[config.mk]
export PLATFORM = asap7
export DESIGN_NAME = pipe_skid_stage
export DESIGN_NICKNAME = d
export VERILOG_FILES = /design/src/rtl/pipe_skid_stage_pkg.sv /design/src/rtl/pipe_skid_entry.sv /design/src/rtl/pipe_skid_stage.sv
export SDC_FILE = /design/constraint.sdc
export NUM_CORES = 1
export LEC_CHECK = 0
export ABC_CLOCK_PERIOD_IN_PS = 640
export CAP_MARGIN = 40
export CORE_MARGIN = 0.5
export CORE_UTILIZATION = 50
export CORNER = TC
export CTS_CLUSTER_DIAMETER = 25
export CTS_CLUSTER_SIZE = 14
export DETAILED_ROUTE_END_ITERATION = 12
export DONT_BUFFER_PORTS = 1
export PLACE_DENSITY = 0.77
export SYNTH_ARGS = -nofsm -noshare
export SYNTH_HDL_FRONTEND = slang
export SYNTH_HIERARCHICAL = 1
export SYNTH_MINIMUM_KEEP_SIZE = 0
export SYNTH_SLANG_ARGS = --single-unit
[constraint.sdc]
# times in ps, capacitances in fF
create_clock -name clock -period 640 [get_ports clock]
set_clock_uncertainty 5 [all_clocks]
set_input_delay 64 -clock clock [delete_from_list [all_inputs] [get_ports clock]]
set_output_delay 64 -clock clock [all_outputs]
set_load 0.5 [all_outputs]
[src/rtl/pipe_skid_stage_pkg.sv]
// rtl/pipe_skid_stage_pkg.sv - shared constants and bundle type for the pipeline skid stage
package pipe_skid_stage_pkg;

  localparam int PKG_PC_W   = 64;
  localparam int PKG_INST_W = 32;
  localparam int PKG_REG_AW = 5;
  localparam int PKG_DATA_W = 64;
  localparam int PKG_SIDE_W = 8;

  // pc shown on the output while the stage holds a bubble
  localparam logic [PKG_PC_W-1:0] ZERO_PC = '0;

  // addi x0,x0,0 : canonical nop shown on the output while the stage holds a bubble
  localparam logic [31:0] NONE_INST = 32'h0000_0013;

  // writeback bundle at default widths; the stage itself packs the same fields flat
  // (pc in the msbs, side in the lsbs) so that widths stay parametrisable
  typedef struct packed {
    logic [PKG_PC_W-1:0]   pc;
    logic [PKG_INST_W-1:0] instr;
    logic                  w_ena;
    logic [PKG_REG_AW-1:0] w_addr;
    logic [PKG_DATA_W-1:0] w_data;
    logic [PKG_SIDE_W-1:0] side;
  } stage_bundle_t;

endpackage

[src/rtl/pipe_skid_entry.sv]
// rtl/pipe_skid_entry.sv - single valid+payload register with load and clear
module pipe_skid_entry
  import pipe_skid_stage_pkg::*;
#(
  parameter int W = $bits(stage_bundle_t)
) (
  input  logic         clock,
  input  logic         reset,
  input  logic         load,
  input  logic         clear,
  input  logic [W-1:0] d,
  output logic         valid,
  output logic [W-1:0] q
);

  // clear wins over load; clear only drops valid so the payload keeps its last value
  always_ff @(posedge clock or negedge reset) begin
    if (!reset) begin
      valid <= 1'b0;
      q     <= '0;
    end else if (clear) begin
      valid <= 1'b0;
    end else if (load) begin
      valid <= 1'b1;
      q     <= d;
    end
  end

endmodule

[src/rtl/pipe_skid_stage.sv]
// rtl/pipe_skid_stage.sv - valid/ready pipeline register with optional skid entry; PIPE_STAGE_PERF_EN adds stall/bubble counters
module pipe_skid_stage
  import pipe_skid_stage_pkg::*;
#(
  parameter int PC_W   = 64,
  parameter int INST_W = 32,
  parameter int REG_AW = 5,
  parameter int DATA_W = 64,
  parameter int SIDE_W = 8,
  parameter bit SKID   = 1'b1
) (
  input  logic              clock,
  input  logic              reset,
  input  logic              flush,
  input  logic              in_valid,
  output logic              in_ready,
  input  logic [PC_W-1:0]   in_pc,
  input  logic [INST_W-1:0] in_instr,
  input  logic              in_w_ena,
  input  logic [REG_AW-1:0] in_w_addr,
  input  logic [DATA_W-1:0] in_w_data,
  input  logic [SIDE_W-1:0] in_side,
  output logic              out_valid,
  input  logic              out_ready,
  output logic [PC_W-1:0]   out_pc,
  output logic [INST_W-1:0] out_instr,
  output logic              out_w_ena,
  output logic [REG_AW-1:0] out_w_addr,
  output logic [DATA_W-1:0] out_w_data,
  output logic [SIDE_W-1:0] out_side
`ifdef PIPE_STAGE_PERF_EN
  ,
  output logic [31:0]       perf_stall_cnt,
  output logic [31:0]       perf_bubble_cnt
`endif
);

  // flat bundle layout, lsb first: side, w_data, w_addr, w_ena, instr, pc
  localparam int SIDE_LO  = 0;
  localparam int DATA_LO  = SIDE_LO + SIDE_W;
  localparam int ADDR_LO  = DATA_LO + DATA_W;
  localparam int ENA_BIT  = ADDR_LO + REG_AW;
  localparam int INSTR_LO = ENA_BIT + 1;
  localparam int PC_LO    = INSTR_LO + INST_W;
  localparam int BW       = PC_LO + PC_W;

  logic [BW-1:0] in_bundle;
  logic [BW-1:0] main_d;
  logic [BW-1:0] main_q;
  logic [BW-1:0] skid_q;
  logic          main_valid;
  logic          skid_valid;
  logic          accept;
  logic          retire;
  logic          main_load;
  logic          main_clear;

  assign in_bundle = {in_pc, in_instr, in_w_ena, in_w_addr, in_w_data, in_side};

  // a beat offered during flush is dropped even when in_ready is high
  assign accept = in_valid & in_ready & ~flush;
  assign retire = main_valid & out_ready;

  // main refills from skid when draining TWO, otherwise from the input when it is free or retiring
  assign main_load  = (skid_valid & retire) | (accept & (~main_valid | retire));
  assign main_clear = flush | (retire & ~skid_valid & ~accept);
  assign main_d     = skid_valid ? skid_q : in_bundle;

  pipe_skid_entry #(.W(BW)) u_main (
    .clock (clock),
    .reset (reset),
    .load  (main_load),
    .clear (main_clear),
    .d     (main_d),
    .valid (main_valid),
    .q     (main_q)
  );

  if (SKID) begin : g_skid
    logic skid_load;
    logic skid_clear;

    // skid only catches a beat when main is held; in_ready is derived straight from a flop
    assign skid_load  = accept & main_valid & ~retire;
    assign skid_clear = flush | retire;
    assign in_ready   = ~skid_valid;

    pipe_skid_entry #(.W(BW)) u_skid (
      .clock (clock),
      .reset (reset),
      .load  (skid_load),
      .clear (skid_clear),
      .d     (in_bundle),
      .valid (skid_valid),
      .q     (skid_q)
    );
  end else begin : g_noskid
    assign skid_valid = 1'b0;
    assign skid_q     = '0;
    assign in_ready   = out_ready | ~main_valid;
  end

  // bubbles present a nop at pc zero; addr, data and side keep their last value
  assign out_valid  = main_valid;
  assign out_pc     = main_valid ? main_q[PC_LO +: PC_W]      : PC_W'(ZERO_PC);
  assign out_instr  = main_valid ? main_q[INSTR_LO +: INST_W] : INST_W'(NONE_INST);
  assign out_w_ena  = main_valid & main_q[ENA_BIT];
  assign out_w_addr = main_q[ADDR_LO +: REG_AW];
  assign out_w_data = main_q[DATA_LO +: DATA_W];
  assign out_side   = main_q[SIDE_LO +: SIDE_W];

`ifdef PIPE_STAGE_PERF_EN
  // free-running wrap-around counters, cleared only by reset
  always_ff @(posedge clock or negedge reset) begin
    if (!reset) begin
      perf_stall_cnt  <= '0;
      perf_bubble_cnt <= '0;
    end else begin
      if (main_valid & ~out_ready) perf_stall_cnt <= perf_stall_cnt + 32'd1;
      if (!main_valid) perf_bubble_cnt <= perf_bubble_cnt + 32'd1;
    end
  end
`endif

endmodule

==> results of run 1 <==
[cells by family (layout without fill, tap and decap cells)]
family,Yosys count,count (layout),share of synthesized area (%)
other,2,350,0.0325
buffers and inverters,518,759,11.5
and+or+nand+nor,626,626,20.4
DFF,350,350,49.2
AOI/OAI and AO/OA,527,527,18.9
[power groups by stage]
stage / registers [W] / logic [W] / clock network, W
2_1_floorplan: 0.000748 / 0.000342 / 0
3_3_place_gp: 0.000752 / 0.000364 / 0
3_5_place_dp: 0.000754 / 0.000373 / 0
4_1_cts: 0.000745 / 0.000415 / 0.000528
5_1_grt: 0.000749 / 0.000444 / 0.000548
6_report: 0.000743 / 0.000423 / 0.000526
[per-layer routing]
metal / global-route usage, % / vias up / wire, um
M1: - / 7255 / -
M2: 29.3 / 10900 / 2070
M3: 26.3 / 1924 / 3100
M4: 4.73 / 256 / 1020
M5: 2.90 / 2 / 233
M6: 0 / 0 / 0
M7: 0 / - / 0
[flip-flops by register name (all words and copies together) (netlist names)]
signal	cells
g_skid.u_skid/q	174
u_main/q	174
g_skid.u_skid/valid	1
u_main/valid	1
[path summary, 6_finish.rpt]
kind | from | slack [ps] | endpoint | depth (start not counted)
worst max-delay path | u_main/valid$_DFFE_PN0P_ | 183 | g_skid.u_skid/q[35]$_DFFE_PN0P_ | 7
worst min-delay path | in_side[1] | 13 | g_skid.u_skid/q[1]$_DFFE_PN0P_ | 4
worst max register to register | u_main/valid$_DFFE_PN0P_ | 183 | g_skid.u_skid/q[35]$_DFFE_PN0P_ | 7
worst min register to register | u_main/q[170]$_DFFE_PN0P_ | 65 | u_main/q[170]$_DFFE_PN0P_ | 2
max in group asynchronous | reset | 275 | g_skid.u_skid/q[60]$_DFFE_PN0P_ | 6
min in group asynchronous | reset | 18 | u_main/q[70]$_DFFE_PN0P_ | 4
[area by class of cell]
cell class	count	area (um^2)	share of cell area, %
sequential	350	133	42.2
multi-input combinational	1153	106	33.6
clock buffer	29	8.86	2.82
timing repair buffer	374	31.2	9.91
tie	350	15.3	4.87
tap	170	4.96	1.58
inverter	356	15.8	5.02
[layout by cell type (no fill, tap or decap), drive strengths merged]
| cell | synthesis | final |
|---|---|---|
| NAND2 | 3 | 3 |
| OR2 | 3 | 3 |
| INV | 356 | 356 |
| DFFASRHQN | 350 | 350 |
| AO21 | 524 | 524 |
| BUF | 162 | 403 |
| TIEHI | 2 | 350 |
| OR4 | 1 | 1 |
| AND3 | 348 | 348 |
| AND4 | 1 | 1 |
| AND2 | 270 | 270 |
| OA21 | 3 | 3 |
[worst max-delay path: cells and delay by family (launching register included)]
kind                   cells  cell delay [ps]
AND/OR/NAND/NOR            1               60
AO/OA/AOI/OAI              2               46
buffers and inverters      4              140
flip-flops                 1               59
[through the flow]
step | total power, W | hold slack, ps | cells
finish | 0.00169 | 13.2 | 2782
global route | 0.00174 | 8.01 | 2782
CTS | 0.00169 | 0.0256 | 2771
detailed placement | 0.00113 | 41.6 | 2396
global placement | 0.00112 | 45.5 | 2392
floorplan | 0.00109 | 37.8 | 2371
==> results list, run 1 <==
* Cell taking the most area after synthesis: DFFASRHQNx1_ASAP7_75t_R
- Combined global-route utilization of all metal layers: 12.9%
- FILL cells: 2546
- After floorplanning, the core was divided into 85 placement rows.
- Category of the worst setup path capture point: register
- Longest Clk Path Bufs: 3
* Per-instance average area after synthesis: 0.133 um^2
- 355 I/O pins were placed.
- Share of flip-flops with an asynchronous set or reset after synthesis: 100%
- The clock net in this run drives a total of 350 sinks.
- Ys Warns: 34
* Final Hold Violating Endpoints: 0
- Initial cell density of the core: 50.7%
- Across all setup checks in the final design, the least slack found is 183 ps.
- Part of the power in registers: 43.9%
- Cell types with the largest area share after synthesis: DFFASRHQNx1_ASAP7_75t_R, AO21x2_ASAP7_75t_R, AND3x1_ASAP7_75t_R, AND2x2_ASAP7_75t_R, AO21x1_ASAP7_75t_R
* Netlist Area Pre-Place: 269 um^2
* Iter 0 DRT Violations: 531
- Along the worst path, the maximum fanout reaches 115.
* Ratio of total power to cell area: 5380 nW/um^2
- The count of buffers added on input and output ports is 0.
* Relative area change from synthesis to final layout: 16.7%
* Clock latency reported for the late side of the worst-skew pair: 99 ps
* Cts bufs inserted: 28
* Gate count of the mapped netlist: 2023
* Part of the total power dissipated in combinational logic: 25.0%
- The most used flip-flop cell after synthesis is DFFASRHQNx1_ASAP7_75t_R.
- Worst-path cell chain: INVx2, AO21x1, INVx4, BUFx6f, AND3x1, BUFx2, AO21x2
* Clk pwr share: 31.1%
* Critical path startpoint category: register
* Placeable core region: 532 um^2
* Failing checks: max-slew violations
* Cell-internal power: 0.00120 W
- Maximum number of pins on one net before global-route repair: 351
- Setup violations remaining at the end of the flow were counted as 0.
- Flip-flop and latch count after synthesis: 350
- The netlist uses 19 different library cells.
* Endpoint arrival time on the critical path: 525 ps
- The repair_antennas step left the layout with diodes totalling 0.
* Switching power: 0.000494 W
- In the routed design, unresolved DRC markers number 0.
- The synthesized design devotes to its leading area cell type 49.2% of total area.
- TritonCTS built the clock tree.
- The tool flagged a number of max-cap violations equal to 0.
* Detail Route Antenna Nets: 0
- Leakage dissipation: 249 nW
- The number of global-route vias before repair was 19.1k.
- The share of the Yosys chip area taken by registers is 49.2%.
- Vertical die dimension: 24.2 um
- Clock-pin slew was measured on the worst setup and hold paths at 14 ps.
- Post-placement worst setup slack: 195 ps
- The placed instances occupy a cell area of 278 um^2.
- Before antenna repair, the detailed router went through 4 iterations.
* H-Tree Level Count: 1
- Static timing analysis puts the maximum clock frequency at 2190 MHz.
- Slew @ Worst Pin: 327 ps
- Highest-delay cell along the critical path: AND3x1_ASAP7_75t_R
- The floorplan step defined a die boundary enclosing 586 um^2.
* Result of the run: complete, but fails checks
- Hold-fix buffer count after cts: 346
- Dividing the detail-routed wire length by the instance count gives 2.31 um.
- INVx1_ASAP7_75t_R is the most common cell in the netlist.
- The congestion estimate from routability-driven global placement came to 0.573.
* Pins over their slew limit: 14
- The floorplan step set the die width to 24.2 um.
- Period utilization: 71.5%
- Fraction of final layout cells sized beyond drive strength 1: 38.5%
- Counting instances in the post-synthesis netlist gives the leading cell types as INVx1_ASAP7_75t_R, DFFASRHQNx1_ASAP7_75t_R, AND3x1_ASAP7_75t_R, AO21x2_ASAP7_75t_R, AND2x2_ASAP7_75t_R.
- Summed over all layers, the routed wires come to 6.42 mm.
* Final instance area: 314 um^2
- Post-CTS timing repair inserted 0 buffers for setup.
- Hold Crit Class: in -> reg
- The worst setup path is of the reg -> reg kind.
- Headroom to the max-slew limit came out at -2.14%.
- Slowest cell delay on critical path: 60 ps
- Vias per cell: 7.30
- In this run the clock root is driven by a BUFx8_ASAP7_75t_R.
* Detailed-route via count: 20.3k
* Post-detail-place hpwl: 3.67 mm
- After global routing the overflow that remains totals 0.
- Final Critical Period: 457 ps
- The worst-case IR drop observed on VDD is 2.27 mV.
* Post-route setup TNS: 0 ps
- The net count of the finished layout is 2792.
- Critical path required time: 708 ps
* Setup repair after global routing missed its margin: false
* Share of total power consumed by net switching: 29.2%
- Measured on the finished design, the core utilization comes to 59.1%.
- The first global-routing pass estimated 9.92 mm of wire.
Note: power is estimated with default switching activity, not from simulation.
==> run 2, diff against run 1 <==
ABC_CLOCK_PERIOD_IN_PS = 425   (was 640)
clock period = 425 ps   (was 640 ps; I/O delays follow)
==> run 2 against run 1 <==
  * The run ends with max-slew violations, negative setup slack unresolved
  * Worst setup slack worse by 250 ps
  * Clock-buffer cell count unchanged
  * Flip-flop and latch count did not move
  * Sequential share of layout area is 3.1 points lower
  * Non-clock buffer count up 354
  * First-iteration DRC count grew 8.7%
  * Combinational power rose by 83%
  * Largest power group unchanged
==> results list, run 2 (same netlist as run 1, synthesis figures left out) <==
- Placeable core region: 532 um^2
* Combined global-route utilization of all metal layers: 13.3%
- The cell sitting at the root of the clock tree is a BUFx8_ASAP7_75t_R.
- TritonCTS built the clock tree.
- Clock-pin slew of the registers on the worst-case setup and hold paths: 13 ps
- Hold-fix buffer count after cts: 489
- The clock network is responsible for 29.6% of the overall power.
- VDD sags by at most 2.94 mV.
- Most Frequent Cell on Critical Path: BUFx2_ASAP7_75t_R
- Sequential cells account for 41.7% of the total power.
- I/O pin count: 355
* Critical Setup Path Class: reg -> reg
- Once routing completed, OpenROAD measured the worst setup slack at -68.0 ps.
* Net count of the finished layout: 3146
* Detail Route Antenna Nets: 0
- Post-placement worst setup slack: 42.3 ps
- Vias in the first global route: 19.6k
- Once placement completed, the tool counted placed cells totaling 2403.
* Standard cell area after detailed placement: 279 um^2
* Highest-delay cell along the critical path: DFFASRHQNx1_ASAP7_75t_R
- Final Critical Period: 493 ps
- CTS saw 350 sinks.
- Floorplan die width: 24.2 um
* Highest attainable clock frequency: 2030 MHz
- In the final layout, the share of cells above drive strength 1 is 45.9%.
- The number of max-slew violations in the final report came to 151.
* Hold Crit Class: in -> reg
- In this run the vertical extent of the chip is 24.2 um.
- Worst-path cell chain: INVx4, INVx5, AND4x1, BUFx24, AND3x1, BUFx2, AO21x2, BUFx2
* Leakage dissipation: 278 nW
* Cell-internal power: 0.00190 W
- In this design, the stage delay of the slowest critical-path cell is 65 ps.
- Critical path required time: 494 ps
- CTS built an H-tree with a depth of 1.
- Longest Clk Path Bufs: 3
- Die Area: 586 um^2
- Routed WL per cell: 2.24 um
- At the pin with the least slew margin, the transition time is 479 ps.
* Setup violators final: 86
- Maximum number of pins on one net before global-route repair: 351
- Part of the total power dissipated in combinational logic: 28.8%
- The library cell used most frequently in the layout, excluding fill and tap cells, is BUFx2_ASAP7_75t_R.
- The repair_antennas step left the layout with diodes totalling 0.
- For this run, the number of standard cells in the final layout without fillers is 3136.
* Total of cells resized after clock tree synthesis: 0
- In this run switching power makes up 29.5% of total power.
* Post-detail-place hpwl: 3.73 mm
- The flow ran to the end, but the final reports show violations.
* Clock latency reported for the late side of the worst-skew pair: 101 ps
- Relative to the synthesized area, the layout overhead comes to 26.1%.
* Cell family with the largest share of critical-path delay: buffers and inverters
- In this run the tool buffered the top-level ports with 0 buffer cells.
- Weighted congestion at the end of routability-driven global placement: 0.580
- The first global-routing pass estimated 10.2 mm of wire.
- Clock tree synthesis inserted a total of 28 buffers.
- The worst setup path is launched from a register.
- Largest registers ranked by flip-flop count: g_skid.u_skid/q x174, u_main/q x174
- Data arrives at the worst endpoint at 562 ps.
- After routing the design area is 340 um^2.
- Switching power: 0.000793 W
- Failing checks: max-slew violations, negative setup slack
* Row count: 85
* Max-slew headroom at the worst pin: -49.8%
- FILL cells: 2307
* Iter 0 DRT Violations: 577
- Number of optimization iterations in the first detailed-route pass: 4
- Ratio of total power to cell area: 7920 nW/um^2
- In the routed layout, each cell is associated on average with a via count of 7.17.
* Total routed wirelength: 7.03 mm
- In the finished design, the share of the clock period the worst path needs comes to 116%.
- Post-CTS setup repair buffer count: 0
* Most frequent cells in the layout: BUFx2_ASAP7_75t_R, INVx1_ASAP7_75t_R, DFFASRHQNx1_ASAP7_75t_R, TIEHIx1_ASAP7_75t_R, AND3x1_ASAP7_75t_R
* Buffer and inverter count on the worst path: 5
- Max-cap viol count: 0
- The detailed router placed 22.5k vias in this run.
* CP max FO: 175
- Final Hold Violating Endpoints: 0
- Global routing finished with a remaining overflow of 0.
- In the routed design, unresolved DRC markers number 0.
- Once the floorplan was initialized, standard cells occupied 50.7% of the core.
* Category of the worst setup path capture point: register
-- run 2: cell type report --
class / instances / area (um^2) / share of cell area [%]
clock buffer: 29 / 8.86 / 2.61
inverter: 356 / 15.8 / 4.64
multi-input combinational: 1153 / 106 / 31.1
sequential: 350 / 133 / 39.0
tap: 170 / 4.96 / 1.46
tie: 350 / 15.3 / 4.51
timing repair buffer: 728 / 56.5 / 16.6
-- run 2: path summary, 6_finish.rpt --
path / from / to / slack, ps / cells past startpoint
setup / recovery: g_skid.u_skid/valid$_DFFE_PN0P_ / g_skid.u_skid/q[110]$_DFFE_PN0P_ / -68 / 8
hold / removal: flush / u_main/q[5]$_DFFE_PN0P_ / 7 / 5
setup reg to reg: g_skid.u_skid/valid$_DFFE_PN0P_ / g_skid.u_skid/q[110]$_DFFE_PN0P_ / -68 / 8
hold reg to reg: u_main/q[172]$_DFFE_PN0P_ / u_main/q[172]$_DFFE_PN0P_ / 65 / 2
max in group asynchronous: reset / g_skid.u_skid/q[109]$_DFFE_PN0P_ / 288 / 5
min in group asynchronous: reset / u_main/q[31]$_DFFE_PN0P_ / 14 / 5
-- run 2: stage by stage --
stage / hold WS, ps / power, W / TNS [ps] / utilization [%]
after CTS: -86.5 / 0.00261 / 0 / 60.8
final: 6.61 / 0.00269 / -3770 / 63.9
after floorplan: 16.3 / 0.00164 / 0 / -
after global placement: 21.2 / 0.00168 / 0 / 52.2
after global routing: 5.38 / 0.00276 / -3043 / 63.9
after detailed placement: 20.7 / 0.00170 / 0 / 52.4
-- run 2: per-layer routing --
metal / vias to the layer above / track usage (%) / wire length (um)
M3: 2295 / 27.6 / 3490
M2: 12000 / 30.0 / 2160
M5: 2 / 2.92 / 245
M4: 271 / 4.49 / 1130
M6: 0 / 0 / 4
M1: 7963 / - / -
M7: - / 0 / 0
-- run 2: power groups by stage --
stage	combinational (W)	clock (W)	sequential, W
3_5_place_dp	0.000562	0	0.00113
2_1_floorplan	0.000516	0	0.00113
4_1_cts	0.000694	0.000794	0.00112
5_1_grt	0.000806	0.000828	0.00113
6_report	0.000774	0.000796	0.00112
3_3_place_gp	0.000551	0	0.00113
-- run 2: tightest hold or removal path, cell delays in order --
cell and delay (ps):
INVx1_ASAP7_75t_R 6, NAND2x1_ASAP7_75t_R 16, INVx4_ASAP7_75t_R 19, AND3x1_ASAP7_75t_R 21, AO21x1_ASAP7_75t_R 17
==> run 3, diff against run 2 <==
CORE_UTILIZATION = 64   (was 50)
PLACE_DENSITY = 0.91   (was 0.77)
SETUP_SLACK_MARGIN = 50.0   (was default)
==> run 3 against run 2 <==
  * Flip-flop and latch count is the same
  * Clock-buffer cell count unchanged
  * Largest cell class unchanged
  * Sequential share of layout area fell by 0.13 points
  * Core utilization grew 18 points
  * The run now ends clean
  * Power is 7.7% lower
  * Sequential power about the same
  * Hold slack got worse by 3.0 ps
  * Register-to-register slack gained 100 ps
  * Critical path depth unchanged
  * Die area down 21%
==> results list, run 3 (same netlist as run 1, synthesis figures left out) <==
* Vias in the first global route: 20.2k
- The worst hold path belongs to the class in -> reg.
* M3 global-route usage: 37.3%
- Antenna Diode Count: 0
- Port buffering added 0 buffers.
- CTS tree: built
* Most frequent cells in the layout: BUFx2_ASAP7_75t_R, INVx1_ASAP7_75t_R, DFFASRHQNx1_ASAP7_75t_R, TIEHIx1_ASAP7_75t_R, AND3x1_ASAP7_75t_R
- CTS built an H-tree with a depth of 1.
- The die covers 463 um^2.
- Critical Setup Path Class: reg -> reg
- The first global-routing pass estimated 10.2 mm of wire.
- Post-route setup TNS: 0 ps
* Final worst hold slack: 3.65 ps
* Endpoint arrival time on the critical path: 474 ps
- Leaving out fill and tap cells, the most frequent cell in the layout is BUFx2_ASAP7_75t_R.
* Max-cap viol count: 0
- After detailed routing, the number of vias per cell comes to 7.76.
* CP max FO: 84
- Detailed-route via count: 24.8k
- The sequential cells in the finished layout cover a total of 133 um^2.
- From synthesis to final layout, the design area changed by 26.5%.
- Post-placement worst setup slack: 80.0 ps
* Overflow left after global routing: 0
* Slowest cell delay on critical path: 62 ps
- Data on the critical path is required at its endpoint by 507 ps.
- Fill cells in the final layout number 1275.
- The first TritonRoute pass finished after 6 iterations.
- The final hold violation count is 0.
* Pins over their slew limit: 0
* Most heavily used metal layer in global routing: M3
- In the final design database the tool counted 3224 nets.
- I/O pin count: 355
- After clock tree synthesis, the clock-pin slew on the worst setup and hold paths is 21 ps.
* Critical path startpoint category: register
* Ratio of total power to cell area: 7280 nW/um^2
- Master cell of the clock root buffer: BUFx4_ASAP7_75t_R
* Routed WL per cell: 2.60 um
- Setup ws final: 32.9 ps
- Post-detail-place hpwl: 3.58 mm
* Highest attainable clock frequency: 2550 MHz
* Cts bufs inserted: 28
- Global routing consumed, over all layers together, 17.0% of the routing resources.
- Setup violations remaining at the end of the flow were counted as 0.
- The congestion estimate from routability-driven global placement came to 0.583.
- Period utilization: 92.3%
- In this run the static leakage power is 276 nW.
* Final core utilization: 82.3%
* Row count: 75
* Clock latency reported for the late side of the worst-skew pair: 108 ps
- Result of the run: complete, no violations
- After layout, the minimum clock period comes to 392 ps.
- Vertical die dimension: 21.5 um
- Placeable core region: 414 um^2
- VDD sags by at most 3.90 mV.
- Worst-path cell chain: INVx2, INVx1, OR4x1, NAND2x1, INVx4, NAND2x2, BUFx10, AO21x2
- The worst setup path is captured at a register.
- Initial cell density of the core: 65.0%
* Detail Route Antenna Nets: 0
* Highest-delay cell along the critical path: DFFASRHQNx1_ASAP7_75t_R
- Longest Clk Path Bufs: 3
- The largest registers in the layout are g_skid.u_skid/q x174, u_main/q x174.
- Post-route DRC violation count: 0
* Max-slew headroom at the worst pin: 0.221%
- At the pin with the least slew margin, the transition time is 319 ps.
- In the final layout, the multi-input gates occupy 106 um^2.
* Iter 0 DRT Violations: 854
- The tree built by TritonCTS fans out to 350 sinks.
- M2 track demand over resource in global routing: 36.8%
* Setup repair after global routing missed its margin: false
* Maximum number of pins on one net before global-route repair: 351
* Fraction of final layout cells sized beyond drive strength 1: 47.3%
- In the global route stage, M4 resource usage came out at 5.80%.
* Floorplan die width: 21.5 um
- For this block, the routed nets add up to 8.31 mm of wire.
## run 3: changes by cell type in the layout (fill, tap and decap cells not counted), moves of 2 or more
cell / before / now
BUFx2_ASAP7_75t_R: 700 / 780
BUFx6f_ASAP7_75t_R: 9 / 7
BUFx16f_ASAP7_75t_R: 27 / 1
BUFx4_ASAP7_75t_R: 0 / 3
BUFx8_ASAP7_75t_R: 5 / 26
BUFx12f_ASAP7_75t_R: 0 / 2
## run 3: path summary, 6_finish.rpt
| path | from | to | slack [ps] | cells after the start |
|---|---|---|---|---|
| max | u_main/valid$_DFFE_PN0P_ | u_main/q[72]$_DFFE_PN0P_ | 33 | 8 |
| min | in_w_data[47] | u_main/q[55]$_DFFE_PN0P_ | 4 | 5 |
| max reg2reg | u_main/valid$_DFFE_PN0P_ | u_main/q[72]$_DFFE_PN0P_ | 33 | 8 |
| min reg2reg | u_main/q[169]$_DFFE_PN0P_ | u_main/q[169]$_DFFE_PN0P_ | 67 | 2 |
| max in group asynchronous | reset | u_main/q[141]$_DFFE_PN0P_ | 197 | 7 |
| min in group asynchronous | reset | u_main/q[52]$_DFFE_PN0P_ | 14 | 6 |
## run 3: area by class of cell
class                   count  share of cell area, %
clock buffers              29                   1.42
tie cells                 350                   4.49
repair buffers            806                   18.3
flip-flops and latches    350                   38.9
well taps                 150                   1.28
multi-input cells        1153                   31.0
inverters                 356                   4.62
## run 3: power breakdown
part	switching, W	total [W]	internal, W
clock	0.000318	0.000538	0.000220
combinational	0.000409	0.000817	0.000408
sequential	0.0000766	0.00113	0.00105
## run 3: layer usage
layer	share of wire [%]	vias to the layer above	wire, um
M6	0.036	0	3
M3	51	3790	4270
M1	-	8119	-
M5	5.5	8	456
M2	24	12300	1960
M4	20	551	1630
M7	0	-	0
## run 3: repair_timing
action                                  CTS  global route
endpoints found under the hold margin   699           544
cloned                                    0             1
pin swaps                                 0            21
setup buffers                             0             1
gates resized for setup                   4            11
hold buffers                            483           297
endpoints found under the setup margin   76           271
## run 3: worst max-delay path, delay by kind of cell (launching register included)
kind,cells,cell delay (ps)
simple gates,3,93
compound gates,1,48
flops,1,62
buf+inv,4,92
## run 3: through the flow
stage,total power (W),area (um^2),instances
after floorplan,0.00164,285,2371
after global placement,0.00168,277,2379
after detailed placement,0.00169,277,2380
after CTS,0.00232,317,2892
after global routing,0.00252,341,3194
final,0.00248,341,3194
